[src/rtl/fetch_ctrl_if.sv]
// Instruction-memory port of the fetch stage: request/grant plus read-data return.
// The master side is the fetch controller; the slave side is the instruction memory.
interface fetch_ctrl_if #(
    parameter int ADDR_W  = 64,
    parameter int INSTR_W = 32
);
    logic               imem_req;
    logic [ADDR_W-1:0]  imem_addr_F;
    logic               imem_gnt;
    logic               imem_rvalid;
    logic [INSTR_W-1:0] imem_rdata;

    modport master (
        output imem_req,
        output imem_addr_F,
        input  imem_gnt,
        input  imem_rvalid,
        input  imem_rdata
    );

    modport slave (
        input  imem_req,
        input  imem_addr_F,
        output imem_gnt,
        output imem_rvalid,
        output imem_rdata
    );
endinterface

[src/rtl/fetch_ctrl.sv]
// Fetch-stage sequencer: owns the PC, issues one instruction-memory request at a time
// and hands fetched words to decode through a one-entry skid buffer.
module fetch_ctrl #(
    parameter int                ADDR_W   = 64,
    parameter int                INSTR_W  = 32,
    parameter logic [ADDR_W-1:0] RESET_PC = '0
) (
    input  logic               clk,
    input  logic               reset,
    input  logic               PCSrc_F,
    input  logic [ADDR_W-1:0]  PCBranch_F,
    input  logic               stall_D,
    fetch_ctrl_if.master       imem,
    output logic               instr_valid_D,
    output logic [INSTR_W-1:0] instr_D,
    output logic [ADDR_W-1:0]  pc_D,
    output logic [1:0]         state_dbg_o
);
    // Handshakes: a request is accepted on a posedge where imem_req && imem_gnt; its data
    // returns on a later posedge with imem_rvalid (only honoured in S_WAIT). Decode takes
    // instr_D on a posedge where instr_valid_D && !stall_D.
    typedef enum logic [1:0] {
        S_IDLE = 2'd0,
        S_REQ  = 2'd1,
        S_WAIT = 2'd2,
        S_HOLD = 2'd3
    } state_e;

    state_e             state_q, state_d;
    logic [ADDR_W-1:0]  pc_q, pc_d;
    logic               kill_q, kill_d;
    logic               skid_valid_q, skid_valid_d;
    logic [INSTR_W-1:0] skid_instr_q, skid_instr_d;
    logic [ADDR_W-1:0]  skid_pc_q, skid_pc_d;
    logic               valid_q, valid_d;
    logic [INSTR_W-1:0] instr_q, instr_d;
    logic [ADDR_W-1:0]  pc_out_q, pc_out_d;

    logic [ADDR_W-1:0]  pc_inc;
    logic [ADDR_W-1:0]  branch_pc;
    logic [ADDR_W-1:0]  reset_pc;

    assign pc_inc    = pc_q + ADDR_W'(4);
    assign branch_pc = PCBranch_F & ~ADDR_W'(3);
    assign reset_pc  = RESET_PC & ~ADDR_W'(3);

    assign imem.imem_req    = (state_q == S_REQ);
    assign imem.imem_addr_F = pc_q;
    assign instr_valid_D    = valid_q;
    assign instr_D          = instr_q;
    assign pc_D             = pc_out_q;
    assign state_dbg_o      = state_q;

    always_comb begin
        state_d      = state_q;
        pc_d         = pc_q;
        kill_d       = kill_q;
        skid_valid_d = skid_valid_q;
        skid_instr_d = skid_instr_q;
        skid_pc_d    = skid_pc_q;
        valid_d      = valid_q;
        instr_d      = instr_q;
        pc_out_d     = pc_out_q;

        // Decode drains the output register; a load below re-fills it in the same cycle.
        if (valid_q && !stall_D) begin
            valid_d = 1'b0;
        end

        unique case (state_q)
            S_IDLE: state_d = S_REQ;
            S_REQ: begin
                if (imem.imem_gnt) begin
                    state_d = S_WAIT;
                end
            end
            S_WAIT: begin
                if (imem.imem_rvalid) begin
                    if (kill_q) begin
                        kill_d  = 1'b0;
                        state_d = S_REQ;
                    end else if (!valid_q || !stall_D) begin
                        instr_d  = imem.imem_rdata;
                        pc_out_d = pc_q;
                        valid_d  = 1'b1;
                        pc_d     = pc_inc;
                        state_d  = S_REQ;
                    end else begin
                        skid_valid_d = 1'b1;
                        skid_instr_d = imem.imem_rdata;
                        skid_pc_d    = pc_q;
                        pc_d         = pc_inc;
                        state_d      = S_HOLD;
                    end
                end
            end
            S_HOLD: begin
                if (!stall_D && skid_valid_q) begin
                    instr_d      = skid_instr_q;
                    pc_out_d     = skid_pc_q;
                    valid_d      = 1'b1;
                    skid_valid_d = 1'b0;
                    state_d      = S_REQ;
                end
            end
            default: state_d = S_IDLE;
        endcase

        // A redirect overrides everything above; an accepted or in-flight request is killed.
        if (PCSrc_F) begin
            pc_d         = branch_pc;
            valid_d      = 1'b0;
            instr_d      = instr_q;
            pc_out_d     = pc_out_q;
            skid_valid_d = 1'b0;
            skid_instr_d = skid_instr_q;
            skid_pc_d    = skid_pc_q;
            kill_d       = kill_q;
            unique case (state_q)
                S_REQ: begin
                    if (imem.imem_gnt) begin
                        kill_d  = 1'b1;
                        state_d = S_WAIT;
                    end else begin
                        state_d = S_REQ;
                    end
                end
                S_WAIT: begin
                    if (imem.imem_rvalid) begin
                        kill_d  = 1'b0;
                        state_d = S_REQ;
                    end else begin
                        kill_d  = 1'b1;
                        state_d = S_WAIT;
                    end
                end
                default: state_d = S_REQ;
            endcase
        end
    end

    always_ff @(posedge clk) begin
        if (!reset) begin
            state_q      <= S_IDLE;
            pc_q         <= reset_pc;
            kill_q       <= 1'b0;
            skid_valid_q <= 1'b0;
            skid_instr_q <= '0;
            skid_pc_q    <= '0;
            valid_q      <= 1'b0;
            instr_q      <= '0;
            pc_out_q     <= '0;
        end else begin
            state_q      <= state_d;
            pc_q         <= pc_d;
            kill_q       <= kill_d;
            skid_valid_q <= skid_valid_d;
            skid_instr_q <= skid_instr_d;
            skid_pc_q    <= skid_pc_d;
            valid_q      <= valid_d;
            instr_q      <= instr_d;
            pc_out_q     <= pc_out_d;
        end
    end
endmodule

[src/flat_wrapper.sv]
// flat-port wrapper written by rule: the top's interface ports become plain ports
module fetch_ctrl_flat 
#(
    parameter int                ADDR_W   = 64,
    parameter int                INSTR_W  = 32,
    parameter logic [ADDR_W-1:0] RESET_PC = '0
)
  (clk, reset, PCSrc_F, PCBranch_F, stall_D, instr_valid_D, instr_D, pc_D, state_dbg_o, imem_imem_req, imem_imem_addr_F, imem_imem_gnt, imem_imem_rvalid, imem_imem_rdata);
  fetch_ctrl_if #(.ADDR_W(ADDR_W), .INSTR_W(INSTR_W)) imem_i ();
  input  logic clk;
  input  logic reset;
  input  logic PCSrc_F;
  input  logic [ADDR_W-1:0] PCBranch_F;
  input  logic stall_D;
  output logic instr_valid_D;
  output logic [INSTR_W-1:0] instr_D;
  output logic [ADDR_W-1:0] pc_D;
  output logic [1:0] state_dbg_o;
  output wire logic [$bits(imem_i.imem_req)-1:0] imem_imem_req;
  output wire logic [$bits(imem_i.imem_addr_F)-1:0] imem_imem_addr_F;
  input wire logic [$bits(imem_i.imem_gnt)-1:0] imem_imem_gnt;
  input wire logic [$bits(imem_i.imem_rvalid)-1:0] imem_imem_rvalid;
  input wire logic [$bits(imem_i.imem_rdata)-1:0] imem_imem_rdata;
  assign imem_imem_req = imem_i.imem_req;
  assign imem_imem_addr_F = imem_i.imem_addr_F;
  assign imem_i.imem_gnt = imem_imem_gnt;
  assign imem_i.imem_rvalid = imem_imem_rvalid;
  assign imem_i.imem_rdata = imem_imem_rdata;
  fetch_ctrl #(.ADDR_W(ADDR_W), .INSTR_W(INSTR_W), .RESET_PC(RESET_PC)) u_core (.clk(clk), .reset(reset), .PCSrc_F(PCSrc_F), .PCBranch_F(PCBranch_F), .stall_D(stall_D), .imem(imem_i), .instr_valid_D(instr_valid_D), .instr_D(instr_D), .pc_D(pc_D), .state_dbg_o(state_dbg_o));
endmodule
[config.mk]
export PLATFORM = ihp-sg13g2
export DESIGN_NAME = fetch_ctrl_flat
export DESIGN_NICKNAME = d
export VERILOG_FILES = /design/src/rtl/fetch_ctrl_if.sv /design/src/rtl/fetch_ctrl.sv /design/src/flat_wrapper.sv
export SDC_FILE = /design/constraint.sdc
export NUM_CORES = 1
export LEC_CHECK = 0
export CAP_MARGIN = 10
export CORE_MARGIN = 20
export CORE_UTILIZATION = 60
export CTS_CLUSTER_SIZE = 4
export DETAILED_ROUTE_END_ITERATION = 10
export DONT_BUFFER_PORTS = 1
export PLACE_DENSITY = 0.86
export REMOVE_ABC_BUFFERS = 1
export SLEW_MARGIN = 15
export SYNTH_ARGS = -nofsm -noshare
export SYNTH_HDL_FRONTEND = slang
export SYNTH_SLANG_ARGS = --single-unit
export TNS_END_PERCENT = 50
[constraint.sdc]
create_clock -name clk -period 3.2 [get_ports clk]
set_input_delay 0.16 -clock clk [delete_from_list [all_inputs] [get_ports clk]]
set_output_delay 0.16 -clock clk [all_outputs]
set_load 0.005 [all_outputs]
Word level (Yosys, flattened, before mapping)
Cells that the tools add are included.

storage, ports and cells
  word-level logic and storage cells = 87
  flip-flop bits (word level) = 261

operators by class
  reductions and logical operators = 18
  bitwise logic cells = 4
  muxes and demuxes = 41
  add/subtract/negate cells = 1
  eq/ne operators = 13

operators by type and width
  cell                   count
  $mux 64                8
  $mux 32                4
  $pmux 64 s2            1
  $add 64x3->64 const B  1
  $pmux 32 s2            1
  $mux 2                 8
  $mux 1                 14
  $reduce_and 5->1       2
  $ne 3x2->1 const B     3
  $reduce_and 3->1       3
  $ne 2x2->1 const B     4
  $pmux 2 s4             1
  $reduce_bool 2->1      4
  $pmux 1 s2             3
  $reduce_and 6->1       1
  $eq 2x2->1 const B     2
  $ne 2x1->1 const B     2
  $not 1->1              4
  $pmux 2 s2             1
  $reduce_and 4->1       1
  $ne 3x3->1 const B     1
  $eq 2x1->1 const B     1
  $logic_and 1x1->1      2
  $logic_not 1->1        2
  other kinds (3)        3

Longest topological paths before layout
Gate-level depths: netlist of the first run.

  word-level depth = 7
  depth in mapped cells = 10

Least setup slack after synthesis of the first run
OpenSTA, ideal clock, no wires.

  path type = register -> register
  start point = register u_core.pc_q[5] (netlist: u_core.imem.imem_addr_F[5])
  end point = register u_core.pc_q[25] (netlist: u_core.imem.imem_addr_F[25])
  arrival time = 1.299 ns
  path buffers = 2
  setup slack = 1.780 ns
  setup time = 0.121 ns
  stages on the path, launching flop included = 8
  path through = dfrbpq_1 > buf_8 > nand4_1 > or4_1 > buf_4 > nor4_2 > and4_1 > nor3_2

between the ends
  word-level cells in the longest chain between the ends = 5

RTL lines
  what                    line               text
  start, declared         fetch_ctrl.sv:30   logic [ADDR_W-1:0] pc_q, pc_d;
  start signal, assigned  fetch_ctrl.sv:145  pc_q <= reset_pc;
  start signal, assigned  fetch_ctrl.sv:155  pc_q <= pc_d;
  $add 64x3->64           fetch_ctrl.sv:43   assign pc_inc = pc_q + ADDR_W'(4);
  $mux 64                 fetch_ctrl.sv:79   if (kill_q) begin
  $mux 64                 fetch_ctrl.sv:78   if (imem.imem_rvalid) begin
  $mux 64                 fetch_ctrl.sv:70   unique case (state_q)
  $mux 64                 fetch_ctrl.sv:110  if (PCSrc_F) begin

Every way passes these cells. The select of a mux whose other input is x is not followed.
A chain may end at the register's enable or synchronous reset.

Worst setup path after layout of the first run
  start point = register u_core.pc_q[26] (netlist: u_core.imem.imem_addr_F[26])
  end point = register u_core.pc_q[56] (netlist: u_core.imem.imem_addr_F[56])

Same word-level chain as after synthesis.

==> metrics.yaml, run 1 <==
place:
  dp_hpwl_um: 39300
  io_buffers: 0
  placed_area_sq_um: 26210
  place.gp.congestion: 0.5649
drt:
  via_per_inst: 6.498
  wl_metal3_um: 26440
  wl_metal2_um: 31690
  drtAntennaViolNets: 0
  drtIter0Drc: 929
  route.detailed.drc: 0
  top_layer: "Metal5"
  routed_wl_um: 63140
  vias: 12670
  wire_per_inst_um: 32.40
  dr_wl_metal4_um: 4926
  firstDrtPassIters: 5
cells_and_area:
  drive_gt1_frac: 0.04515
  finalNetCount: 2052
  antenna-diode-count: 0
  area_growth_pct: 29.77
  final_util: 0.8024
  final_area_sq_um: 31800
worst_setup_path:
  cp_data_arrival_time_ns: 2.49
  worstSetupPathType: "flip-flop to flip-flop"
  r2r-end: "u_core.imem.imem_addr_F[56]"
  r2r_start: "u_core.imem.imem_addr_F[26]"
  reg2reg_setup_slack_ns: 0.97
  crit_start: "u_core.imem.imem_addr_F[26]"
  worst-path-max-fanout: 7
  required_ns: 3.46
  r2r_cells: 8
  cp-start-kind: "flip-flop"
  crit_path_end_kind: "flip-flop"
power_and_ir_drop:
  vdd_drop_max_mv: 7.549
  power_density_nw_per_um2: 310.7
  total_power_mw: 9.880
  leakage_nw: 764.5
clock_network:
  cts_tree: "done"
  ctsResizeCount: 0
  clkSinkCount: 255
  htree_levels: 4
  cts-root-buf: "buf_8"
  cts_setup_buffers: 0
  clk_pin_slew_worst_paths_ns: 0.02
  cts_buffer_depth: 3
  clk_latency_ns: 0.39
  cts_buffers: 81
floorplanning:
  fp.dieW_um: 242.1
  initial_core_util: 0.6184
  core-area_sq_um: 39630
  die-area_sq_um: 58610
  ios: 266
  tap_cells: 0
  rows: 52
  die_h_um: 242.1
global_routing:
  grt_remaining_overflow: 0
  grt_use_total: 0.1379
  grt_max_degree: 54
  antenna_found_initial: 0
  grt_pass1_wl_um: 93820
  grt_pass1_vias: 12290
timing:
  setup_viol: 0
  finClkSkew_ns: 0.01322
  relSlewSlack: 0.7890
  timing.hold.ws_ns: -0.01871
  rsz0062_at_grt: "false"
  hold_viol: 4
  fin_crit_ns: 2.233
  slew_viol_final: 0
  drv_fanout: 1
  max_freq_mhz: 447.9
  finalCritPeriodShare: 0.6977
  worstMarginPinSlew_ns: 0.5290
outcome:
  violations: "hold timing, fanout limit"
  status: "complete, but fails checks"
hold_path:
  hold_path_end: "u_core.imem.imem_addr_F[36]"
  worstHoldPathCells: 2
  min-delay-start: "PCSrc_F"
  hold_class: "input pin to flip-flop"
yosys:
  yosys.cell_types.count: 32
  syn_area_per_cell_sq_um: 16.32
  yosysSeqAreaShare: 0.5098
  synth_comb_area_leader: "simple AND/OR/NAND/NOR gates"
  synthesis.instances: 1501
  synth-simple-area-share: 0.2237
  netlist_area_sq_um: 24500
  ys_ff_latch: 255
  synthXorXnorAreaFrac: 0.01955
  ys_warn_count: 1
  synthMuxAreaShare: 0.07108
  synth-compound-area-share: 0.1203
run:
  maxCapViolCount: 0
-- power by group --
group	total, mW	switching [mW]	internal [mW]
logic	0.416	0.217	0.199
clock network	4.98	1.34	3.64
registers	4.48	0.0826	4.40
-- layer usage --
layer   global-route usage  up-vias
Metal1                   -     5933
Metal3              0.2026      736
Metal4             0.01058       10
Metal2              0.3564     5986
Metal5                   0        -
-- per-stage QoR --
| step | cells | setup slack [ns] | setup TNS [ns] |
|---|---|---|---|
| after detailed placement | 1742 | 1.201 | 0 |
| after floorplan | 1596 | -4.276 | -472.72 |
| final | 1949 | 0.9673 | 0 |
| after global placement | 1742 | 1.350 | 0 |
| after global routing | 1949 | 0.8313 | 0 |
| after CTS | 1937 | 0.9916 | 0 |
-- synthesized netlist by cell type (all sizes together) --
library cell  number  area [sq um]
nor4              22         261.3
or3                1         12.70
nand2            216          1568
tielo              1         7.258
mux2              96          1742
o21ai             66         598.8
a22oi              1         10.85
or4                6         87.09
buf              162          1239
inv               20         108.9
dfrbpq           255         12490
and3              12         152.4
nand4             24         261.3
tiehi              1         7.258
nor2b              6         54.43
a221oi             2         29.03
nand2b           194          1760
a21oi            253          2295
or2               13         117.9
nor3              34         330.2
xnor2             21         304.8
and2              12         108.9
a21o               1         12.70
and4              30         435.5
xor2              12         174.2
nand3             23         208.7
nor2              17         123.4
-- state kept, by name, indices dropped and copies added (netlist names) --
register,flops
u_core.skid_pc_q,62
u_core.pc_D,62
u_core.kill_q,1
u_core.instr_D,32
u_core.instr_valid_D,1
u_core.skid_valid_q,1
u_core.imem.imem_addr_F,62
u_core.skid_instr_q,32
u_core.state_dbg_o,2
-- timing repair --
item                       4_1_cts  5_1_grt
setup endpoints to repair        0        0
hold buffers                   113        0
hold endpoints to repair       121        0
-- final cells by class --
class,instances,area (sq um)
multi-input combinational,1062,10650
sequential,255,12490
timing repair buffer,271,3010
fill,1380,7829
inverter,20,108.9
clock buffer,81,3652
clock inverter,1,5.443
tie,259,1880
-- cells by family (layout without fill, tap and decap cells) --
| group | after synthesis | count (layout) |
|---|---|---|
| compound gates | 323 | 323 |
| xor+xnor | 33 | 33 |
| buf+inv | 182 | 373 |
| flops | 255 | 255 |
| mux | 96 | 96 |
| other cells | 2 | 259 |
| simple gates | 610 | 610 |
-- worst max-delay path, cell delays in order (launching register included) --
cell	delay, ns
dfrbpq_1	0.28
and4_1	0.29
and4_1	0.30
and4_1	0.29
buf_1	0.18
buf_1	0.17
and4_1	0.18
nor3_1	0.04
dlygate4sd3_1	0.38
-- cell usage in the layout, fill, tap and decap left out --
| cell | count |
|---|---|
| buf_1 | 156 |
| and2_1 | 12 |
| xor2_1 | 12 |
| o21ai_1 | 66 |
| a21oi_1 | 253 |
| or4_1 | 6 |
| and4_1 | 30 |
| nor2_1 | 17 |
| buf_2 | 1 |
| nor4_1 | 20 |
| dfrbpq_1 | 255 |
| buf_16 | 80 |
| and3_1 | 12 |
| nor4_2 | 2 |
| xnor2_1 | 21 |
| nor3_2 | 3 |
| a21o_1 | 1 |
| tielo | 4 |
| nor2b_1 | 6 |
| dlygate4sd3_1 | 113 |
| tiehi | 255 |
| nand2b_1 | 194 |
| a221oi_1 | 2 |
| or3_1 | 1 |
| mux2_1 | 96 |
| nand2_1 | 216 |
| a22oi_1 | 1 |
| nor3_1 | 31 |
| inv_1 | 21 |
| nand3_1 | 23 |
| or2_1 | 13 |
| buf_8 | 2 |
| nand4_1 | 24 |
-- how the worst max path moves through the flow --
stage                             endpoint  slack [ns]
3_5_place_dp   u_core.imem.imem_addr_F[61]        1.20
2_1_floorplan       u_core.skid_instr_q[0]       -4.28
4_1_cts        u_core.imem.imem_addr_F[56]        0.99
3_3_place_gp   u_core.imem.imem_addr_F[61]        1.35
5_1_grt        u_core.imem.imem_addr_F[56]        0.83
6_report       u_core.imem.imem_addr_F[56]        0.97
(Power assumes the default switching activity.)
==> run 2, diff against run 1 <==
- CORE_UTILIZATION: 60 -> 57
- clock period: 3.2 -> 2 ns (I/O delays scaled with it)
==> run 2 against run 1 <==
Effect of this change:
- the flow finishes with violations (fanout limit)
- clock-buffer cell count unchanged
- utilization down 4.3 points
- maximum frequency up 14%
- first-iteration DRC count up 21%
- largest power group unchanged
- highest routed layer unchanged
==> metrics.yaml, run 2 (same netlist as run 1, synthesis figures left out) <==
timing:
  slew_viol_final: 0  # unchanged
  hold_viol: 0  # was 4
  timing.hold.ws_ns: 0.04981  # was -0.01871 ns
  finalCritPeriodShare: 0.9753  # was 0.6977
  rsz0062_at_grt: "true"  # was false
  setup_viol: 0  # unchanged
  worstMarginPinSlew_ns: 0.4580  # was 0.5290 ns
  max_freq_mhz: 512.7  # was 447.9 MHz
  relSlewSlack: 0.8173  # was 0.7890
  tns_ns: 0  # unchanged
  finClkSkew_ns: 0.02216  # was 0.01322 ns
  fin_crit_ns: 1.951  # was 2.233 ns
  drv_fanout: 1  # unchanged
  setup_ws_ns: 0.04942  # was 0.9673 ns
drt:
  routed_wl_um: 65870  # was 63,140 um
  via_per_inst: 6.587  # was 6.498
  wire_per_inst_um: 33.37  # was 32.40 um
  firstDrtPassIters: 5  # unchanged
  wl_metal2_um: 33330  # was 31,690 um
  vias: 13000  # was 12,670
  drtIter0Drc: 1124  # was 929
  drtAntennaViolNets: 0  # unchanged
  dr_wl_metal4_um: 5551  # was 4926 um
  wl_metal3_um: 26980  # was 26,440 um
  route.detailed.drc: 0  # unchanged
worst_setup_path:
  worst-path-max-fanout: 8  # was 7
  cp-start-kind: "flip-flop"  # unchanged
  critPathMaxStageDelay_ns: 0.42  # was 0.38 ns
  cp_slowest_cell: "nor4_1"  # was dlygate4sd3_1
  worstSetupPathType: "flip-flop to flip-flop"  # unchanged
  crit_path_end_kind: "flip-flop"  # unchanged
  cp_data_arrival_time_ns: 2.21  # was 2.49 ns
  required_ns: 2.26  # was 3.46 ns
  crit_path_cell_trace: "nand2b_1, buf_1, nor4_1, xnor2_1, or2_1, a21oi_1, dlygate4sd3_1"  # was and4_1, and4_1, and4_1, buf_1, buf_1, and4_1, nor3_1, dlygate4sd3_1
global_routing:
  grt_max_degree: 52  # was 54
  grt_pass1_vias: 12530  # was 12,290
  grt_pass1_wl_um: 97540  # was 93,820 um
  grt_use_total: 0.1376  # was 0.1379
  grt_remaining_overflow: 0  # unchanged
  antenna_found_initial: 0  # unchanged
clock_network:
  cts-root-buf: "buf_8"  # unchanged
  cts_tree: "done"  # unchanged
  htree_levels: 4  # unchanged
  cts_buffer_depth: 3  # unchanged
  cts_buffers: 81  # unchanged
  clk_pin_slew_worst_paths_ns: 0.02  # about the same
  clk_latency_ns: 0.40  # was 0.39 ns
  clkSinkCount: 255  # unchanged
cells_and_area:
  fill_cells: 1551  # was 1,380
  fin_cells: 1974  # was 1,949
  final_common_cell: "tiehi"
  ff_latch_area_sq_um: 12500  # was 12,490 sq um
  multi_input_area_sq_um: 10650  # unchanged
  antenna-diode-count: 0  # unchanged
  drive_gt1_frac: 0.05572  # was 0.04515
  final_area_sq_um: 32080  # was 31,800 sq um
  area_growth_pct: 30.94  # was 29.77%
  finalNetCount: 2077  # was 2,052
  final_cell_mix: "255 x tiehi, 253 x a21oi_1, 252 x dfrbpq_1"  # was 255 x dfrbpq_1, 255 x tiehi, 253 x a21oi_1
power_and_ir_drop:
  power_density_nw_per_um2: 494.5  # was 310.7 nW/um^2
  leakage_nw: 915.2  # was 764.5 nW
  vdd_drop_max_mv: 11.05  # was 7.549 mV
floorplanning:
  core-area_sq_um: 42230  # was 39,630 sq um
  fp.dieW_um: 247.3  # was 242.1 um
  tap_cells: 0  # unchanged
  rows: 54  # was 52
  die-area_sq_um: 61170  # was 58,610 sq um
  die_h_um: 247.3  # was 242.1 um
  initial_core_util: 0.5803  # was 0.6184
  ios: 266  # unchanged
place:
  dp.cells: 1761  # was 1,742
  placed_area_sq_um: 26400  # was 26,210 sq um
  io_buffers: 0  # unchanged
  dp_hpwl_um: 40320  # was 39,300 um
  place_ws_ns: 0.1734  # was 1.201 ns
  place.gp.congestion: 0.5604  # was 0.5649
hold_path:
  hold_class: "input pin to flip-flop"  # unchanged
outcome:
  violations: "fanout limit"  # was hold timing, fanout limit
  status: "complete, but fails checks"  # unchanged
run:
  maxCapViolCount: 0  # unchanged
## run 2: cell count changes in the layout (fill, tap and decap cells not counted), sizes merged
| cell | delta |
|---|---|
| buf | +21 |
| dlygate4sd2 | +1 |
| dlygate4sd3 | +3 |
## run 2: worst max-delay path, delay by kind of cell, from the launching register on
| family | cells | cell delay (ns) |
|---|---|---|
| and+or+nand+nor | 3 | 0.71 |
| buffers and inverters | 2 | 0.59 |
| xor gates and xnor gates | 1 | 0.18 |
| DFF | 1 | 0.28 |
| AOI/OAI and AO/OA | 1 | 0.07 |
## run 2: routing by layer
layer   GRT usage  share of wire
Metal2     0.3632           0.51
Metal3     0.1968           0.41
Metal4    0.01003          0.084
Metal5          0        0.00014
## run 2: worst paths after layout
path                                endpoint                  start  slack, ns  cells past startpoint
setup / recovery  u_core.imem.imem_addr_F[5]  u_core.state_dbg_o[1]       0.05                      7
hold / removal           u_core.skid_valid_q                stall_D       0.05                      3
setup reg to reg  u_core.imem.imem_addr_F[5]  u_core.state_dbg_o[1]       0.05                      7
hold reg to reg         u_core.skid_pc_q[38]   u_core.skid_pc_q[38]       0.30                      2
## run 2: timing repair
| action | in CTS | in global routing |
|---|---|---|
| setup buffers | 0 | 0 |
| hold buffers | 117 | 0 |
| hold endpoints to repair | 132 | 0 |
| endpoints found under the setup margin | 0 | 76 |
| gates resized for setup | 0 | 6 |
## run 2: cell type report
type | count | area share
tie cells | 259 | 0.05859
multi-input cells | 1062 | 0.3319
clock inverters | 1 | 0.0001697
inverters | 20 | 0.003393
clock buffers | 81 | 0.1138
flip-flops and latches | 255 | 0.3895
repair buffers | 296 | 0.1026
## run 2: metrics by stage
stage,utilization,total power [mW]
6_report,0.7598,15.87
5_1_grt,0.7598,16.17
4_1_cts,0.7571,15.77
3_5_place_dp,0.6252,7.658
3_3_place_gp,0.6252,7.639
2_1_floorplan,-,7.570
## run 2: power breakdown
| group | internal, mW | switching (mW) |
|---|---|---|
| Clock | 5.83 | 2.18 |
| Sequential | 7.04 | 0.124 |
| Combinational | 0.330 | 0.373 |
| Total | 13.2 | 2.68 |
==> run 3, diff against run 2 <==
--- a/config.mk
+++ b/config.mk
@@ -13,4 +13,3 @@
 export DONT_BUFFER_PORTS = 1
-export PLACE_DENSITY = 0.86
-export REMOVE_ABC_BUFFERS = 1
+export PLACE_DENSITY = 0.79
 export SLEW_MARGIN = 15
--- a/constraint.sdc
+++ b/constraint.sdc
@@ -3,2 +3,2 @@
 set_output_delay 0.1 -clock clk [all_outputs]
-set_load 0.005 [all_outputs]
+set_load 0.02 [all_outputs]
==> run 3 against run 2 <==
Effect of this change:
- largest power group unchanged
- hold slack worse by 0.057 ns
- maximum frequency is 1.5% higher
- via count is 2.2% lower
- clock-buffer cell count unchanged
- the run ends with hold timing, fanout limit unresolved
- setup slack better by 0.029 ns
==> metrics.yaml, run 3 (same netlist as run 1, synthesis figures left out) <==
worst_setup_path:
  reg2reg_setup_slack_ns: 0.08  # was 0.05 ns
  cp_data_arrival_time_ns: 2.18  # was 2.21 ns
  r2r_cells: 7  # unchanged
  worstSetupPathType: "flip-flop to flip-flop"  # unchanged
  critPathCapture: "u_core.imem.imem_addr_F[57]"  # was u_core.imem.imem_addr_F[5]
  crit_path_end_kind: "flip-flop"  # unchanged
  r2r_start: "u_core.imem.imem_addr_F[33]"  # was u_core.state_dbg_o[1]
  crit_start: "u_core.imem.imem_addr_F[33]"  # was u_core.state_dbg_o[1]
  worst-path-max-fanout: 8  # unchanged
  r2r-end: "u_core.imem.imem_addr_F[57]"  # was u_core.imem.imem_addr_F[5]
  cp-start-kind: "flip-flop"  # unchanged
  required_ns: 2.26  # about the same
drt:
  drtAntennaViolNets: 0  # unchanged
  routed_wl_um: 62990  # was 65,870 um
  drtIter0Drc: 1020  # was 1,124
  route.detailed.drc: 0  # unchanged
  vias: 12720  # was 13,000
  firstDrtPassIters: 5  # unchanged
  wire_per_inst_um: 30.92  # was 33.37 um
  via_per_inst: 6.244  # was 6.587
outcome:
  violations: "hold timing, fanout limit"  # was fanout limit
  status: "complete, but fails checks"  # unchanged
timing:
  finalCritPeriodShare: 0.9610  # was 0.9753
  drv_fanout: 1  # unchanged
  hold_viol: 1  # was 0
  rsz0062_at_grt: "true"  # unchanged
  relSlewSlack: 0.8105  # was 0.8173
  max_freq_mhz: 520.3  # was 512.7 MHz
  worstMarginPinSlew_ns: 0.4753  # was 0.4580 ns
  timing.hold.ws_ns: -0.006823  # was 0.04981 ns
  fin_crit_ns: 1.922  # was 1.951 ns
  tns_ns: 0  # unchanged
  slew_viol_final: 0  # unchanged
  finClkSkew_ns: 0.008999  # was 0.02216 ns
  setup_viol: 0  # unchanged
  setup_ws_ns: 0.07804  # was 0.04942 ns
cells_and_area:
  final_cell_mix: "255 x tiehi, 253 x a21oi_1, 244 x dfrbpq_1"  # was 255 x tiehi, 253 x a21oi_1, 252 x dfrbpq_1
  finalNetCount: 2140  # was 2,077
  drive_gt1_frac: 0.06529  # was 0.05572
  antenna-diode-count: 0  # unchanged
  final_area_sq_um: 33000  # was 32,080 sq um
  final_common_cell: "tiehi"  # unchanged
  area_growth_pct: 34.68  # was 30.94%
floorplanning:
  die-area_sq_um: 61170  # unchanged
  initial_core_util: 0.5803  # unchanged
  fp.dieW_um: 247.3  # unchanged
  rows: 54  # unchanged
  die_h_um: 247.3  # unchanged
  ios: 266  # unchanged
  tap_cells: 0  # unchanged
  core-area_sq_um: 42230  # unchanged
place:
  place_ws_ns: 0.2821  # was 0.1734 ns
  placed_area_sq_um: 26690  # was 26,400 sq um
  dp_hpwl_um: 40950  # was 40,320 um
  place.gp.congestion: 0.5540  # was 0.5604
  io_buffers: 0  # unchanged
clock_network:
  clk_pin_slew_worst_paths_ns: 0.02  # about the same
  cts_buffer_depth: 3  # unchanged
  clkSinkCount: 255  # unchanged
  cts_tree: "done"  # unchanged
  htree_levels: 4  # unchanged
  clk_latency_ns: 0.39  # was 0.40 ns
  cts-root-buf: "buf_8"  # unchanged
  cts_buffers: 81  # unchanged
global_routing:
  grt_pass1_wl_um: 94380  # was 97,540 um
  grt_use_total: 0.1325  # was 0.1376
  grt_remaining_overflow: 0  # unchanged
  antenna_found_initial: 0  # unchanged
  grt_max_degree: 43  # was 52
  grt_pass1_vias: 12340  # was 12,530
power_and_ir_drop:
  power_density_nw_per_um2: 483.2  # was 494.5 nW/um^2
  total_power_mw: 15.95  # was 15.87 mW
  leakage_nw: 874.3  # was 915.2 nW
  vdd_drop_max_mv: 24.01  # was 11.05 mV
run:
  maxCapViolCount: 0  # unchanged
hold_path:
  hold_class: "input pin to flip-flop"  # unchanged
## run 3: changes by cell type in the layout (fill, tap and decap cells not counted), moves of 2 or more
cell,previous run,this run
buf_2,16,22
and4_2,0,3
buf_8,3,6
and4_1,30,27
dfrbpq_1,252,244
dfrbpq_2,3,11
dlygate4sd3_1,116,156
buf_4,3,5
buf_1,158,171
## run 3: what timing repair did
| action | in CTS | in global routing |
|---|---|---|
| endpoints found under the setup margin | 0 | 9 |
| gates resized for setup | 0 | 17 |
| endpoints found under the hold margin | 132 | 0 |
| hold buffers | 156 | 0 |
| setup buffers | 0 | 2 |
## run 3: worst min path at each step
stage	from	to	slack, ns	cells past startpoint
global placement	imem_imem_gnt	u_core.state_dbg_o[0]	0.20	1
detailed placement	imem_imem_rdata[18]	u_core.skid_instr_q[18]	0.21	2
finish	PCSrc_F	u_core.state_dbg_o[1]	-0.007	3
floorplan	imem_imem_gnt	u_core.state_dbg_o[0]	0.19	1
global route	PCSrc_F	u_core.imem.imem_addr_F[47]	0.004	2
CTS	PCSrc_F	u_core.state_dbg_o[1]	0.001	3
## run 3: layout make-up
| type | instances | area (sq um) |
|---|---|---|
| clock buffer | 81 | 3652 |
| clock inverter | 1 | 5.443 |
| fill | 1524 | 9226 |
| inverter | 20 | 108.9 |
| multi-input combinational | 1062 | 10670 |
| sequential | 255 | 12510 |
| tie | 259 | 1880 |
| timing repair buffer | 359 | 4179 |
## run 3: critical path: stages, from the launching register on
cell,delay (ns)
dfrbpq_2,0.25
and4_1,0.24
and4_1,0.25
and4_2,0.28
buf_1,0.16
and4_1,0.19
nor3_1,0.04
dlygate4sd3_1,0.38
## run 3: stage by stage
stage,utilization,std cells
floorplan,-,1758
global placement,0.6321,1790
detailed placement,0.6321,1790
CTS,0.7790,2028
global route,0.7815,2037
finish,0.7815,2037
## run 3: routing by layer
layer | global-route usage | wire length, um | vias up
Metal3 | 0.1850 | 25520 | 608
Metal5 | 0 | 3 | -
Metal1 | - | - | 6132
Metal4 | 0.006903 | 3965 | 2
Metal2 | 0.3584 | 33500 | 5978
## run 3: power by group
group | total [mW] | internal (mW) | switching (mW)
clock | 7.98 | 5.82 | 2.15
combinational | 0.809 | 0.390 | 0.419
sequential | 7.16 | 7.04 | 0.121
